[src/rtl/axil_sram_bridge.sv]
// AXI4-Lite slave bridging reads and writes onto a single-port SRAM with done strobes.
// Read/write arbitration alternates on ties; addresses outside the base window get SLVERR.
module axil_sram_bridge #(
  parameter int                ADDR_W    = 32,
  parameter int                DATA_W    = 32,
  parameter int                SRAM_AW   = 10,
  parameter logic [ADDR_W-1:0] BASE_ADDR = '0
) (
  input  logic                 clk,
  input  logic                 rst_n,
  input  logic [ADDR_W-1:0]    s_axi_awaddr,
  input  logic                 s_axi_awvalid,
  output logic                 s_axi_awready,
  input  logic [DATA_W-1:0]    s_axi_wdata,
  input  logic [DATA_W/8-1:0]  s_axi_wstrb,
  input  logic                 s_axi_wvalid,
  output logic                 s_axi_wready,
  output logic                 s_axi_bvalid,
  output logic [1:0]           s_axi_bresp,
  input  logic                 s_axi_bready,
  input  logic [ADDR_W-1:0]    s_axi_araddr,
  input  logic                 s_axi_arvalid,
  output logic                 s_axi_arready,
  output logic                 s_axi_rvalid,
  output logic [DATA_W-1:0]    s_axi_rdata,
  output logic [1:0]           s_axi_rresp,
  input  logic                 s_axi_rready,
  output logic [SRAM_AW-1:0]   sram_addr,
  output logic [DATA_W-1:0]    sram_wdata,
  output logic [DATA_W/8-1:0]  sram_be,
  output logic                 sram_wr_en,
  output logic                 sram_rd_en,
  input  logic [DATA_W-1:0]    sram_rdata,
  input  logic                 sram_wr_done,
  input  logic                 sram_rd_done
);

  localparam int STRB_W = DATA_W / 8;
  localparam int ALSB   = (DATA_W == 64) ? 3 : 2;
  localparam int HI     = ALSB + SRAM_AW;

  localparam logic [1:0] RESP_OKAY   = 2'b00;
  localparam logic [1:0] RESP_SLVERR = 2'b10;

  typedef enum logic [2:0] {
    IDLE    = 3'd0,
    WR_ACC  = 3'd1,
    RD_ACC  = 3'd2,
    WR_RESP = 3'd3,
    RD_RESP = 3'd4
  } state_t;

  typedef enum logic {
    GRANT_RD = 1'b0,
    GRANT_WR = 1'b1
  } grant_t;

  state_t              state_q;
  grant_t              last_grant_q;
  logic                ready_q;
  logic                aw_held_q, aw_held_d;
  logic                w_held_q, w_held_d;
  logic                ar_held_q, ar_held_d;
  logic [ADDR_W-1:0]   awaddr_q;
  logic [ADDR_W-1:0]   araddr_q;
  logic [DATA_W-1:0]   wdata_q;
  logic [STRB_W-1:0]   wstrb_q;
  logic                bvalid_q, rvalid_q;
  logic [1:0]          bresp_q, rresp_q;
  logic [DATA_W-1:0]   rdata_q;
  logic [SRAM_AW-1:0]  sram_addr_q;
  logic [DATA_W-1:0]   sram_wdata_q;
  logic [STRB_W-1:0]   sram_be_q;
  logic                sram_wr_en_q, sram_rd_en_q;

  logic aw_hs, w_hs, ar_hs, b_hs, r_hs;
  logic wr_pend, rd_pend, pick_wr;
  logic aw_in_win, ar_in_win;
  logic unused_addr_lsbs;

  assign s_axi_awready = ready_q & ~aw_held_q;
  assign s_axi_wready  = ready_q & ~w_held_q;
  assign s_axi_arready = ready_q & ~ar_held_q;
  assign s_axi_bvalid  = bvalid_q;
  assign s_axi_bresp   = bresp_q;
  assign s_axi_rvalid  = rvalid_q;
  assign s_axi_rresp   = rresp_q;
  assign s_axi_rdata   = rdata_q;
  assign sram_addr     = sram_addr_q;
  assign sram_wdata    = sram_wdata_q;
  assign sram_be       = sram_be_q;
  assign sram_wr_en    = sram_wr_en_q;
  assign sram_rd_en    = sram_rd_en_q;

  assign aw_hs = s_axi_awvalid & s_axi_awready;
  assign w_hs  = s_axi_wvalid & s_axi_wready;
  assign ar_hs = s_axi_arvalid & s_axi_arready;
  assign b_hs  = bvalid_q & s_axi_bready;
  assign r_hs  = rvalid_q & s_axi_rready;

  assign aw_in_win = (awaddr_q[ADDR_W-1:HI] == BASE_ADDR[ADDR_W-1:HI]);
  assign ar_in_win = (araddr_q[ADDR_W-1:HI] == BASE_ADDR[ADDR_W-1:HI]);
  assign unused_addr_lsbs = ^{awaddr_q[ALSB-1:0], araddr_q[ALSB-1:0]};

  assign wr_pend = aw_held_q & w_held_q;
  assign rd_pend = ar_held_q;
  // On a tie the direction not served last wins, so after reset a write goes first.
  assign pick_wr = wr_pend & (~rd_pend | (last_grant_q == GRANT_RD));

  always_comb begin
    aw_held_d = aw_held_q;
    w_held_d  = w_held_q;
    ar_held_d = ar_held_q;
    if (aw_hs) aw_held_d = 1'b1;
    if (w_hs)  w_held_d  = 1'b1;
    if (ar_hs) ar_held_d = 1'b1;
    if (b_hs) begin
      aw_held_d = 1'b0;
      w_held_d  = 1'b0;
    end
    if (r_hs) ar_held_d = 1'b0;
  end

  // Channel holding registers; ready_q keeps all readys low until the first edge out of reset.
  always_ff @(posedge clk or negedge rst_n) begin
    if (!rst_n) begin
      ready_q   <= 1'b0;
      aw_held_q <= 1'b0;
      w_held_q  <= 1'b0;
      ar_held_q <= 1'b0;
      awaddr_q  <= '0;
      araddr_q  <= '0;
      wdata_q   <= '0;
      wstrb_q   <= '0;
    end else begin
      ready_q   <= 1'b1;
      aw_held_q <= aw_held_d;
      w_held_q  <= w_held_d;
      ar_held_q <= ar_held_d;
      if (aw_hs) awaddr_q <= s_axi_awaddr;
      if (ar_hs) araddr_q <= s_axi_araddr;
      if (w_hs) begin
        wdata_q <= s_axi_wdata;
        wstrb_q <= s_axi_wstrb;
      end
    end
  end

  always_ff @(posedge clk or negedge rst_n) begin
    if (!rst_n) begin
      state_q      <= IDLE;
      last_grant_q <= GRANT_RD;
      bvalid_q     <= 1'b0;
      rvalid_q     <= 1'b0;
      bresp_q      <= RESP_OKAY;
      rresp_q      <= RESP_OKAY;
      rdata_q      <= '0;
      sram_addr_q  <= '0;
      sram_wdata_q <= '0;
      sram_be_q    <= '0;
      sram_wr_en_q <= 1'b0;
      sram_rd_en_q <= 1'b0;
    end else begin
      case (state_q)
        IDLE: begin
          if (pick_wr) begin
            if (!aw_in_win) begin
              bresp_q  <= RESP_SLVERR;
              bvalid_q <= 1'b1;
              state_q  <= WR_RESP;
            end else if (wstrb_q == '0) begin
              bresp_q  <= RESP_OKAY;
              bvalid_q <= 1'b1;
              state_q  <= WR_RESP;
            end else begin
              sram_addr_q  <= awaddr_q[HI-1:ALSB];
              sram_wdata_q <= wdata_q;
              sram_be_q    <= wstrb_q;
              sram_wr_en_q <= 1'b1;
              state_q      <= WR_ACC;
            end
          end else if (rd_pend) begin
            if (!ar_in_win) begin
              rresp_q  <= RESP_SLVERR;
              rdata_q  <= '0;
              rvalid_q <= 1'b1;
              state_q  <= RD_RESP;
            end else begin
              sram_addr_q  <= araddr_q[HI-1:ALSB];
              sram_rd_en_q <= 1'b1;
              state_q      <= RD_ACC;
            end
          end
        end
        WR_ACC: begin
          if (sram_wr_done) begin
            sram_wr_en_q <= 1'b0;
            bresp_q      <= RESP_OKAY;
            bvalid_q     <= 1'b1;
            state_q      <= WR_RESP;
          end
        end
        RD_ACC: begin
          if (sram_rd_done) begin
            sram_rd_en_q <= 1'b0;
            rdata_q      <= sram_rdata;
            rresp_q      <= RESP_OKAY;
            rvalid_q     <= 1'b1;
            state_q      <= RD_RESP;
          end
        end
        WR_RESP: begin
          if (s_axi_bready) begin
            bvalid_q     <= 1'b0;
            last_grant_q <= GRANT_WR;
            state_q      <= IDLE;
          end
        end
        RD_RESP: begin
          if (s_axi_rready) begin
            rvalid_q     <= 1'b0;
            last_grant_q <= GRANT_RD;
            state_q      <= IDLE;
          end
        end
        default: state_q <= IDLE;
      endcase
    end
  end

endmodule

[config.mk]
export PLATFORM = asap7
export DESIGN_NAME = axil_sram_bridge
export DESIGN_NICKNAME = d
export VERILOG_FILES = /design/src/rtl/axil_sram_bridge.sv
export SDC_FILE = /design/constraint.sdc
export NUM_CORES = 1
export LEC_CHECK = 0
export ABC_AREA = 1
export BUFFER_PORTS_ARGS = -buffer_cell BUFx2_ASAP7_75t_R
export CORE_MARGIN = 1
export CORE_UTILIZATION = 40
export CORNER = WC
export CTS_BUF_LIST = BUFx8_ASAP7_75t_R
export DETAILED_ROUTE_END_ITERATION = 7
export HOLD_SLACK_MARGIN = 3.0
export RECOVER_POWER = 25
export REMOVE_ABC_BUFFERS = 1
export SYNTH_ARGS = -nofsm -noshare
export SYNTH_HDL_FRONTEND = slang
export SYNTH_SLANG_ARGS = --single-unit
[constraint.sdc]
# times in ps, capacitances in fF
create_clock -name clk -period 820 [get_ports clk]
set_input_delay 82 -clock clk [delete_from_list [all_inputs] [get_ports clk]]
set_output_delay 82 -clock clk [all_outputs]
set_load 3 [all_outputs]
==> reports/qor.yml, run 1 <==
synthesis:
  synthCells: 857
  yosysWarnings: 1
  ys_ff_latch: 188
  yosysSeqAreaShare_pct: 54.6
  syn_avg_cell_area_um2: 0.152
  syn_area_um2: 130
  synth_cell_types: 33
power_and_ir_drop:
  peakVddDrop_mv: 1.49
  p_leak_nw: 1560
  pwr-share-clk_pct: 18.7
  power_uw: 801
  p_sw_uw: 304
  netSwitchingFraction_pct: 37.9
  cell_internal_pwr_uw: 496
  power_frac_comb_pct: 39.1
  p_per_area_nw_per_um2: 5000
  seqPwrFrac_pct: 42.2
drt:
  postRouteAntennaNets: 0
  drc: 0
  wl_per_cell_um: 1.90
  drt_iter0_drc: 187
  routed_wirelength_um: 2650
  vias: 8690
  vias_per_cell: 6.22
  first_pass_iters: 3
clock_tree:
  clk_path_buf_depth: 2
  clock_sinks: 188
  tritoncts: "built"
  h-tree-depth: 4
  numCtsBuffers: 17
  clk_latency_ps: 94
  cts-resized-gates: 0
  path_clk_slew_ps: 28
  cts_root_buf: "BUFx8"
timing:
  tightest_slew_ps: 521
  grt_setup_unrepaired: "no"
  setup_tns_ps: 0
  setup_viol: 0
  whs_ps: 15.4
  period_minus_slack_ps: 608
  hold_violations: 0
  skew_ps: 6.75
  setup_slack_ps: 212
  slew_violations: 148
  slew_headroom_pct: -62.7
  max_freq_mhz: 1650
  finalCritPeriodShare_pct: 74.1
min_path:
  worstHoldPathType: "in2reg"
layout:
  antenna_cells_inserted: 0
  drive_above_1_share_pct: 27.3
  syn_to_final_growth_pct: 22.8
  nets: 1394
  finalInstanceArea_um2: 160
  fillers: 1827
die:
  start_util_pct: 40.7
  dieArea_um2: 402
  ios: 230
  die_height_um: 20.1
  rows: 66
  chipWidth_um: 20.1
  coreArea_um2: 320
setup_path:
  critical_path.cell_chain: "AND3x1, AND2x4, AND2x2, BUFx3, OAI21x1"
  cp_num_buf_inv: 1
  cp.arrival_ps: 690
  worst-endpoint-required_ps: 903
  end_kind: "flip-flop"
  max_stage_delay_ps: 129
  cp-start-kind: "flip-flop"
  crit_type: "reg2reg"
  cp_slowest_cell: "AND2x2"
  crit_family: "simple AND/OR/NAND/NOR gates"
  crit_path_max_fanout: 28
global_route:
  overflow: 0
  grt_pass1_vias: 8106
  grt_first_pass_wirelength_um: 4230
  grtUsageTotal_pct: 8.22
  grt_max_degree: 76
run:
  max_cap_viol_count: 0
status:
  violations: "slew limit"
  status: "finished with violations"
placed_design:
  dp_slack_ps: 209
  postPlaceCellArea_um2: 156
  post-dp-hpwl_um: 1880
  place.gp.congestion: 0.541
  portBuffers: 223
-- cells in the mapped netlist (all sizes together) --
master,number,area (um2)
NAND2,31,2.83
AO21,141,12.7
OR4,1,0.102
AOI21,6,0.700
AND2,38,3.38
TIELO,1,0.0437
NOR2,118,10.4
OR2,1,0.0875
BUF,47,4.24
AOI22,1,0.146
AND3,17,1.49
AND4,11,1.12
OA21,4,0.408
OAI21,65,7.58
OA211,1,0.117
NOR3,4,0.773
NAND3,41,6.58
OA22,1,0.146
OR3,2,0.175
DFFASRHQN,188,71.3
INV,137,6.12
TIEHI,1,0.0437
-- flip-flops by register name, indices dropped and copies added (netlist names), 3 cells and up --
register	cells
araddr_q	30
wstrb_q	4
sram_wdata	32
sram_be	4
s_axi_rdata	32
awaddr_q	30
state_q	3
sram_addr	10
wdata_q	32
-- cell type report --
class                      count  area (um2)  share of cell area, %
clock buffer                  22        3.85                   2.40
clock inverter                10       0.773                  0.482
inverter                     137        6.12                   3.82
multi-input combinational    483        48.8                   30.4
sequential                   188        71.3                   44.5
tap                          132        3.85                   2.40
tie                          191        8.35                   5.21
timing repair buffer         235        17.2                   10.8
-- metal layers --
metal	wire [um]	track usage (%)	vias to the layer above
M7	0	0	-
M6	0	0	0
M5	150	3.42	0
M4	229	2.98	146
M3	1200	15.1	466
M2	1070	19.3	4772
M1	-	-	3306
-- cells by family (layout without fill, tap and decap cells) --
family          Yosys count  after routing  synth area share [%]
compound gates          219            219                  16.7
flops                   188            188                  54.6
simple gates            264            264                  20.6
other cells               2            191                0.0670
buf+inv                 184            404                  7.95
-- power by group through the flow --
stage                     combinational [mW]  sequential [mW]  clock, mW
after global placement                 0.313            0.341          0
final                                  0.313            0.338      0.150
after CTS                              0.316            0.338      0.153
after detailed placement               0.315            0.342          0
after floorplan                        0.259            0.334          0
after global routing                   0.332            0.343      0.159
-- worst register-to-register path: stages, from the launching register on --
cell	delay (ps)
DFFASRHQNx1	123
AND3x1	110
AND2x4	100
AND2x2	137
BUFx3	97
OAI21x1	31
-- what timing repair did --
item | in CTS | in global routing
setup buffers | 0 | 0
setup endpoints to repair | 0 | 0
hold buffers | 1 | 0
hold endpoints to repair | 1 | 0
-- worst paths after layout --
path                            cells past startpoint                        from  slack [ps]                     endpoint
min in group asynchronous                           1                       rst_n         108     araddr_q[18]$_DFFE_PN0P_
worst max-delay path                                5      state_q[1]$_DFFE_PN0P_         212    sram_wdata[6]$_DFFE_PN0P_
worst min register to register                      1  sram_wdata[15]$_DFFE_PN0P_          82   sram_wdata[15]$_DFFE_PN0P_
worst min-delay path                                2            s_axi_araddr[15]          15     araddr_q[15]$_DFFE_PN0P_
max in group asynchronous                           2                       rst_n         293  s_axi_rdata[13]$_DFFE_PN0P_
worst max register to register                      5      state_q[1]$_DFFE_PN0P_         212    sram_wdata[6]$_DFFE_PN0P_
-- cell usage in the layout, fill, tap and decap left out, types with 3 or more instances in the layout --
master	count
BUFx2	231
OAI21x1	65
NAND2x1	29
OA21x2	4
AO21x2	28
AOI21x1	6
TIEHIx1	189
NAND3x1	41
DFFASRHQNx1	188
AND3x1	17
BUFx8	22
AND2x2	37
NOR3x1	3
NOR2x1	117
AND4x1	11
INVx2	4
INVx1	135
AO21x1	113
-- per-stage QoR --
stage / util, % / cells
CTS: 50.1 / 1398
finish: 50.0 / 1398
detailed placement: 48.6 / 1365
global placement: 48.6 / 1365
global route: 50.0 / 1398
floorplan: - / 999
No activity file was read; power rests on OpenSTA's default activity.
==> run 2, diff against run 1 <==
- ABC_AREA: 1 -> 0
- clock period: 820 -> 610 ps (I/O delays scaled with it)
==> reports/qor.yml, run 2 <==
status:
  status: "finished with violations"
  violations: "slew limit"
layout:
  nets: 1430  # +2.6%
  final_cell_mix: "BUFx2 (361), TIEHIx1 (189), DFFASRHQNx1 (188)"
  final_common_cell: "BUFx2"
  finalInstanceArea_um2: 161  # +0.53%
  syn_to_final_growth_pct: 29.8
  drive_above_1_share_pct: 35.6  # +8.3 points
  antenna_cells_inserted: 0  # unchanged
synthesis:
  yosysMostFrequentCell: "DFFASRHQNx1"
  synth_top_area_cell: "DFFASRHQNx1"
  synth_flop_cell: "DFFASRHQNx1"
  yosys-top-cells-count: "DFFASRHQNx1 (188), AO21x1 (115), NOR2x1 (97)"
  yosys-top-cells-area: "DFFASRHQNx1 (57%), AO21x1 (8.1%), NOR2x1 (6.8%)"
  yosysSeqAreaShare_pct: 57.4  # +2.8 points
  syn_avg_cell_area_um2: 0.157  # +2.8%
  synth_cell_types: 32  # -3.0%
  synthCells: 793  # -7.5%
  yosysWarnings: 1  # unchanged
  synth_top_cell_area_share_pct: 57.4  # +2.8 points
  syn_area_um2: 124  # -4.9%
  ys_async_sr_fraction_pct: 100  # unchanged
  ys_ff_latch: 188  # unchanged
drt:
  vias: 8812  # +1.4%
  drc: 0  # unchanged
  first_pass_iters: 4  # +1
  wl_per_cell_um: 1.84  # -3.0%
  postRouteAntennaNets: 0  # unchanged
  m4WireLength_um: 233  # +1.7%
  wl_m2_um: 1050  # -1.2%
  route.m3.wl_um: 1210  # +0.42%
  drt_iter0_drc: 289  # +55%
  routed_wirelength_um: 2630  # -0.87%
  vias_per_cell: 6.17  # -0.80%
clock_tree:
  cts_post_setup_buffers_inserted: 0  # unchanged
  clk_latency_ps: 95  # about the same
  clock_sinks: 188  # unchanged
  h-tree-depth: 4  # unchanged
  cts-resized-gates: 0  # unchanged
  cts_hold_repair.buffers: 131  # +130
  clk_path_buf_depth: 2  # unchanged
  cts_root_buf: "BUFx8"
  tritoncts: "built"
  path_clk_slew_ps: 31  # +3 ps
  numCtsBuffers: 17  # unchanged
global_route:
  grt_pass1_vias: 8317  # +2.6%
  grt_first_pass_wirelength_um: 4190  # -0.80%
  grtUsageTotal_pct: 8.42  # +0.19 points
  overflow: 0  # unchanged
  grt_max_degree: 77  # +1.3%
timing:
  finalCritPeriodShare_pct: 83.0  # +8.9 points
  skew_ps: 8.55  # +1.80 ps
  hold_violations: 0  # unchanged
  setup_viol: 0  # unchanged
  tightest_slew_ps: 558  # +37.8 ps
  slew_violations: 126  # -15%
  slew_headroom_pct: -74.5  # -12 points
  grt_setup_unrepaired: "no"
  max_freq_mhz: 1980  # +20%
  period_minus_slack_ps: 506  # -101 ps
power_and_ir_drop:
  p_leak_nw: 1530  # -2.1%
  power_uw: 972  # +21%
  p_per_area_nw_per_um2: 6040  # +21%
  peakVddDrop_mv: 1.96  # +32%
min_path:
  worstHoldPathType: "in2reg"
setup_path:
  worst-endpoint-required_ps: 670  # -233 ps
  cp.arrival_ps: 566  # -124 ps
  crit_type: "reg2reg"
  crit_path_max_fanout: 33  # +18%
  cp-start-kind: "flip-flop"
  end_kind: "flip-flop"
die:
  start_util_pct: 40.9  # +0.21 points
  dieArea_um2: 385  # -4.4%
  chipWidth_um: 19.6  # -2.2%
  die_height_um: 19.6  # -2.2%
  ios: 230  # unchanged
  rows: 64  # -3.0%
  coreArea_um2: 303  # -5.4%
placed_design:
  post-dp-hpwl_um: 1830  # -2.6%
  place.gp.congestion: 0.543  # +0.30%
  portBuffers: 223  # unchanged
  postPlaceCellArea_um2: 147  # -5.6%
run:
  max_cap_viol_count: 0  # unchanged
## run 2: path summary, 6_finish.rpt
path,startpoint,end,slack [ps],depth (start not counted)
worst max-delay path,aw_held_q$_DFFE_PN0P_,s_axi_rdata[17]$_DFFE_PN0P_,104,6
worst min-delay path,sram_wr_done,sram_wr_en$_DFFE_PN0P_,13,3
worst max register to register,aw_held_q$_DFFE_PN0P_,s_axi_rdata[17]$_DFFE_PN0P_,104,6
worst min register to register,wdata_q[15]$_DFFE_PN0P_,sram_wdata[15]$_DFFE_PN0P_,77,1
max in group asynchronous,rst_n,awaddr_q[29]$_DFFE_PN0P_,138,4
min in group asynchronous,rst_n,sram_wdata[24]$_DFFE_PN0P_,114,3
## run 2: metal layers
metal | part of all wire, % | track usage, %
M3 | 46 | 15.7
M2 | 40 | 20.3
M7 | 0 | 0
M4 | 8.9 | 2.73
M6 | 0 | 0
M5 | 5.0 | 2.90
## run 2: kinds of logic (layout without fill, tap and decap cells)
kind of cell / Yosys count / after routing / synth area share [%]
buffers and inverters: 174 / 493 / 8.92
AND/OR/NAND/NOR: 213 / 213 / 15.7
other: 2 / 191 / 0.0705
flip-flops: 188 / 188 / 57.4
AO/OA/AOI/OAI: 216 / 216 / 17.9
## run 2: cell type report
| class | instances | area [um2] |
|---|---|---|
| clock inverters | 13 | 1.56 |
| tie cells | 191 | 8.35 |
| multi-input cells | 429 | 41.7 |
| inverters | 93 | 4.11 |
| fillers | 1591 | 142 |
| flip-flops and latches | 188 | 71.3 |
| clock buffers | 18 | 3.15 |
| repair buffers | 369 | 27.2 |
| well taps | 128 | 3.73 |
## run 2: worst max-delay path, stage by stage (launching register included)
cell and delay [ps]:
DFFASRHQNx1 125, NOR2x2 56, AOI211x1 43, OA211x2 86, OAI21x1 21, BUFx3 69, AO32x1 62
## run 2: where the power goes
group / internal (mW) / total [mW] / switching, mW
clock: 0.0868 / 0.191 / 0.105
combinational: 0.166 / 0.349 / 0.182
sequential: 0.366 / 0.432 / 0.0651
total: 0.619 / 0.972 / 0.351
## run 2: through the flow
stage | setup WS (ps) | setup TNS (ps) | utilization (%) | instances | hold slack, ps
5_1_grt | 83.5 | 0 | 53.1 | 1429 | 8.44
2_1_floorplan | -43.4 | -1605 | - | 901 | 32.8
3_3_place_gp | 114 | 0 | 48.5 | 1266 | 83.7
4_1_cts | 107 | 0 | 53.2 | 1428 | 6.00
3_5_place_dp | 112 | 0 | 48.5 | 1266 | 85.0
6_report | 104 | 0 | 53.1 | 1429 | 13.3
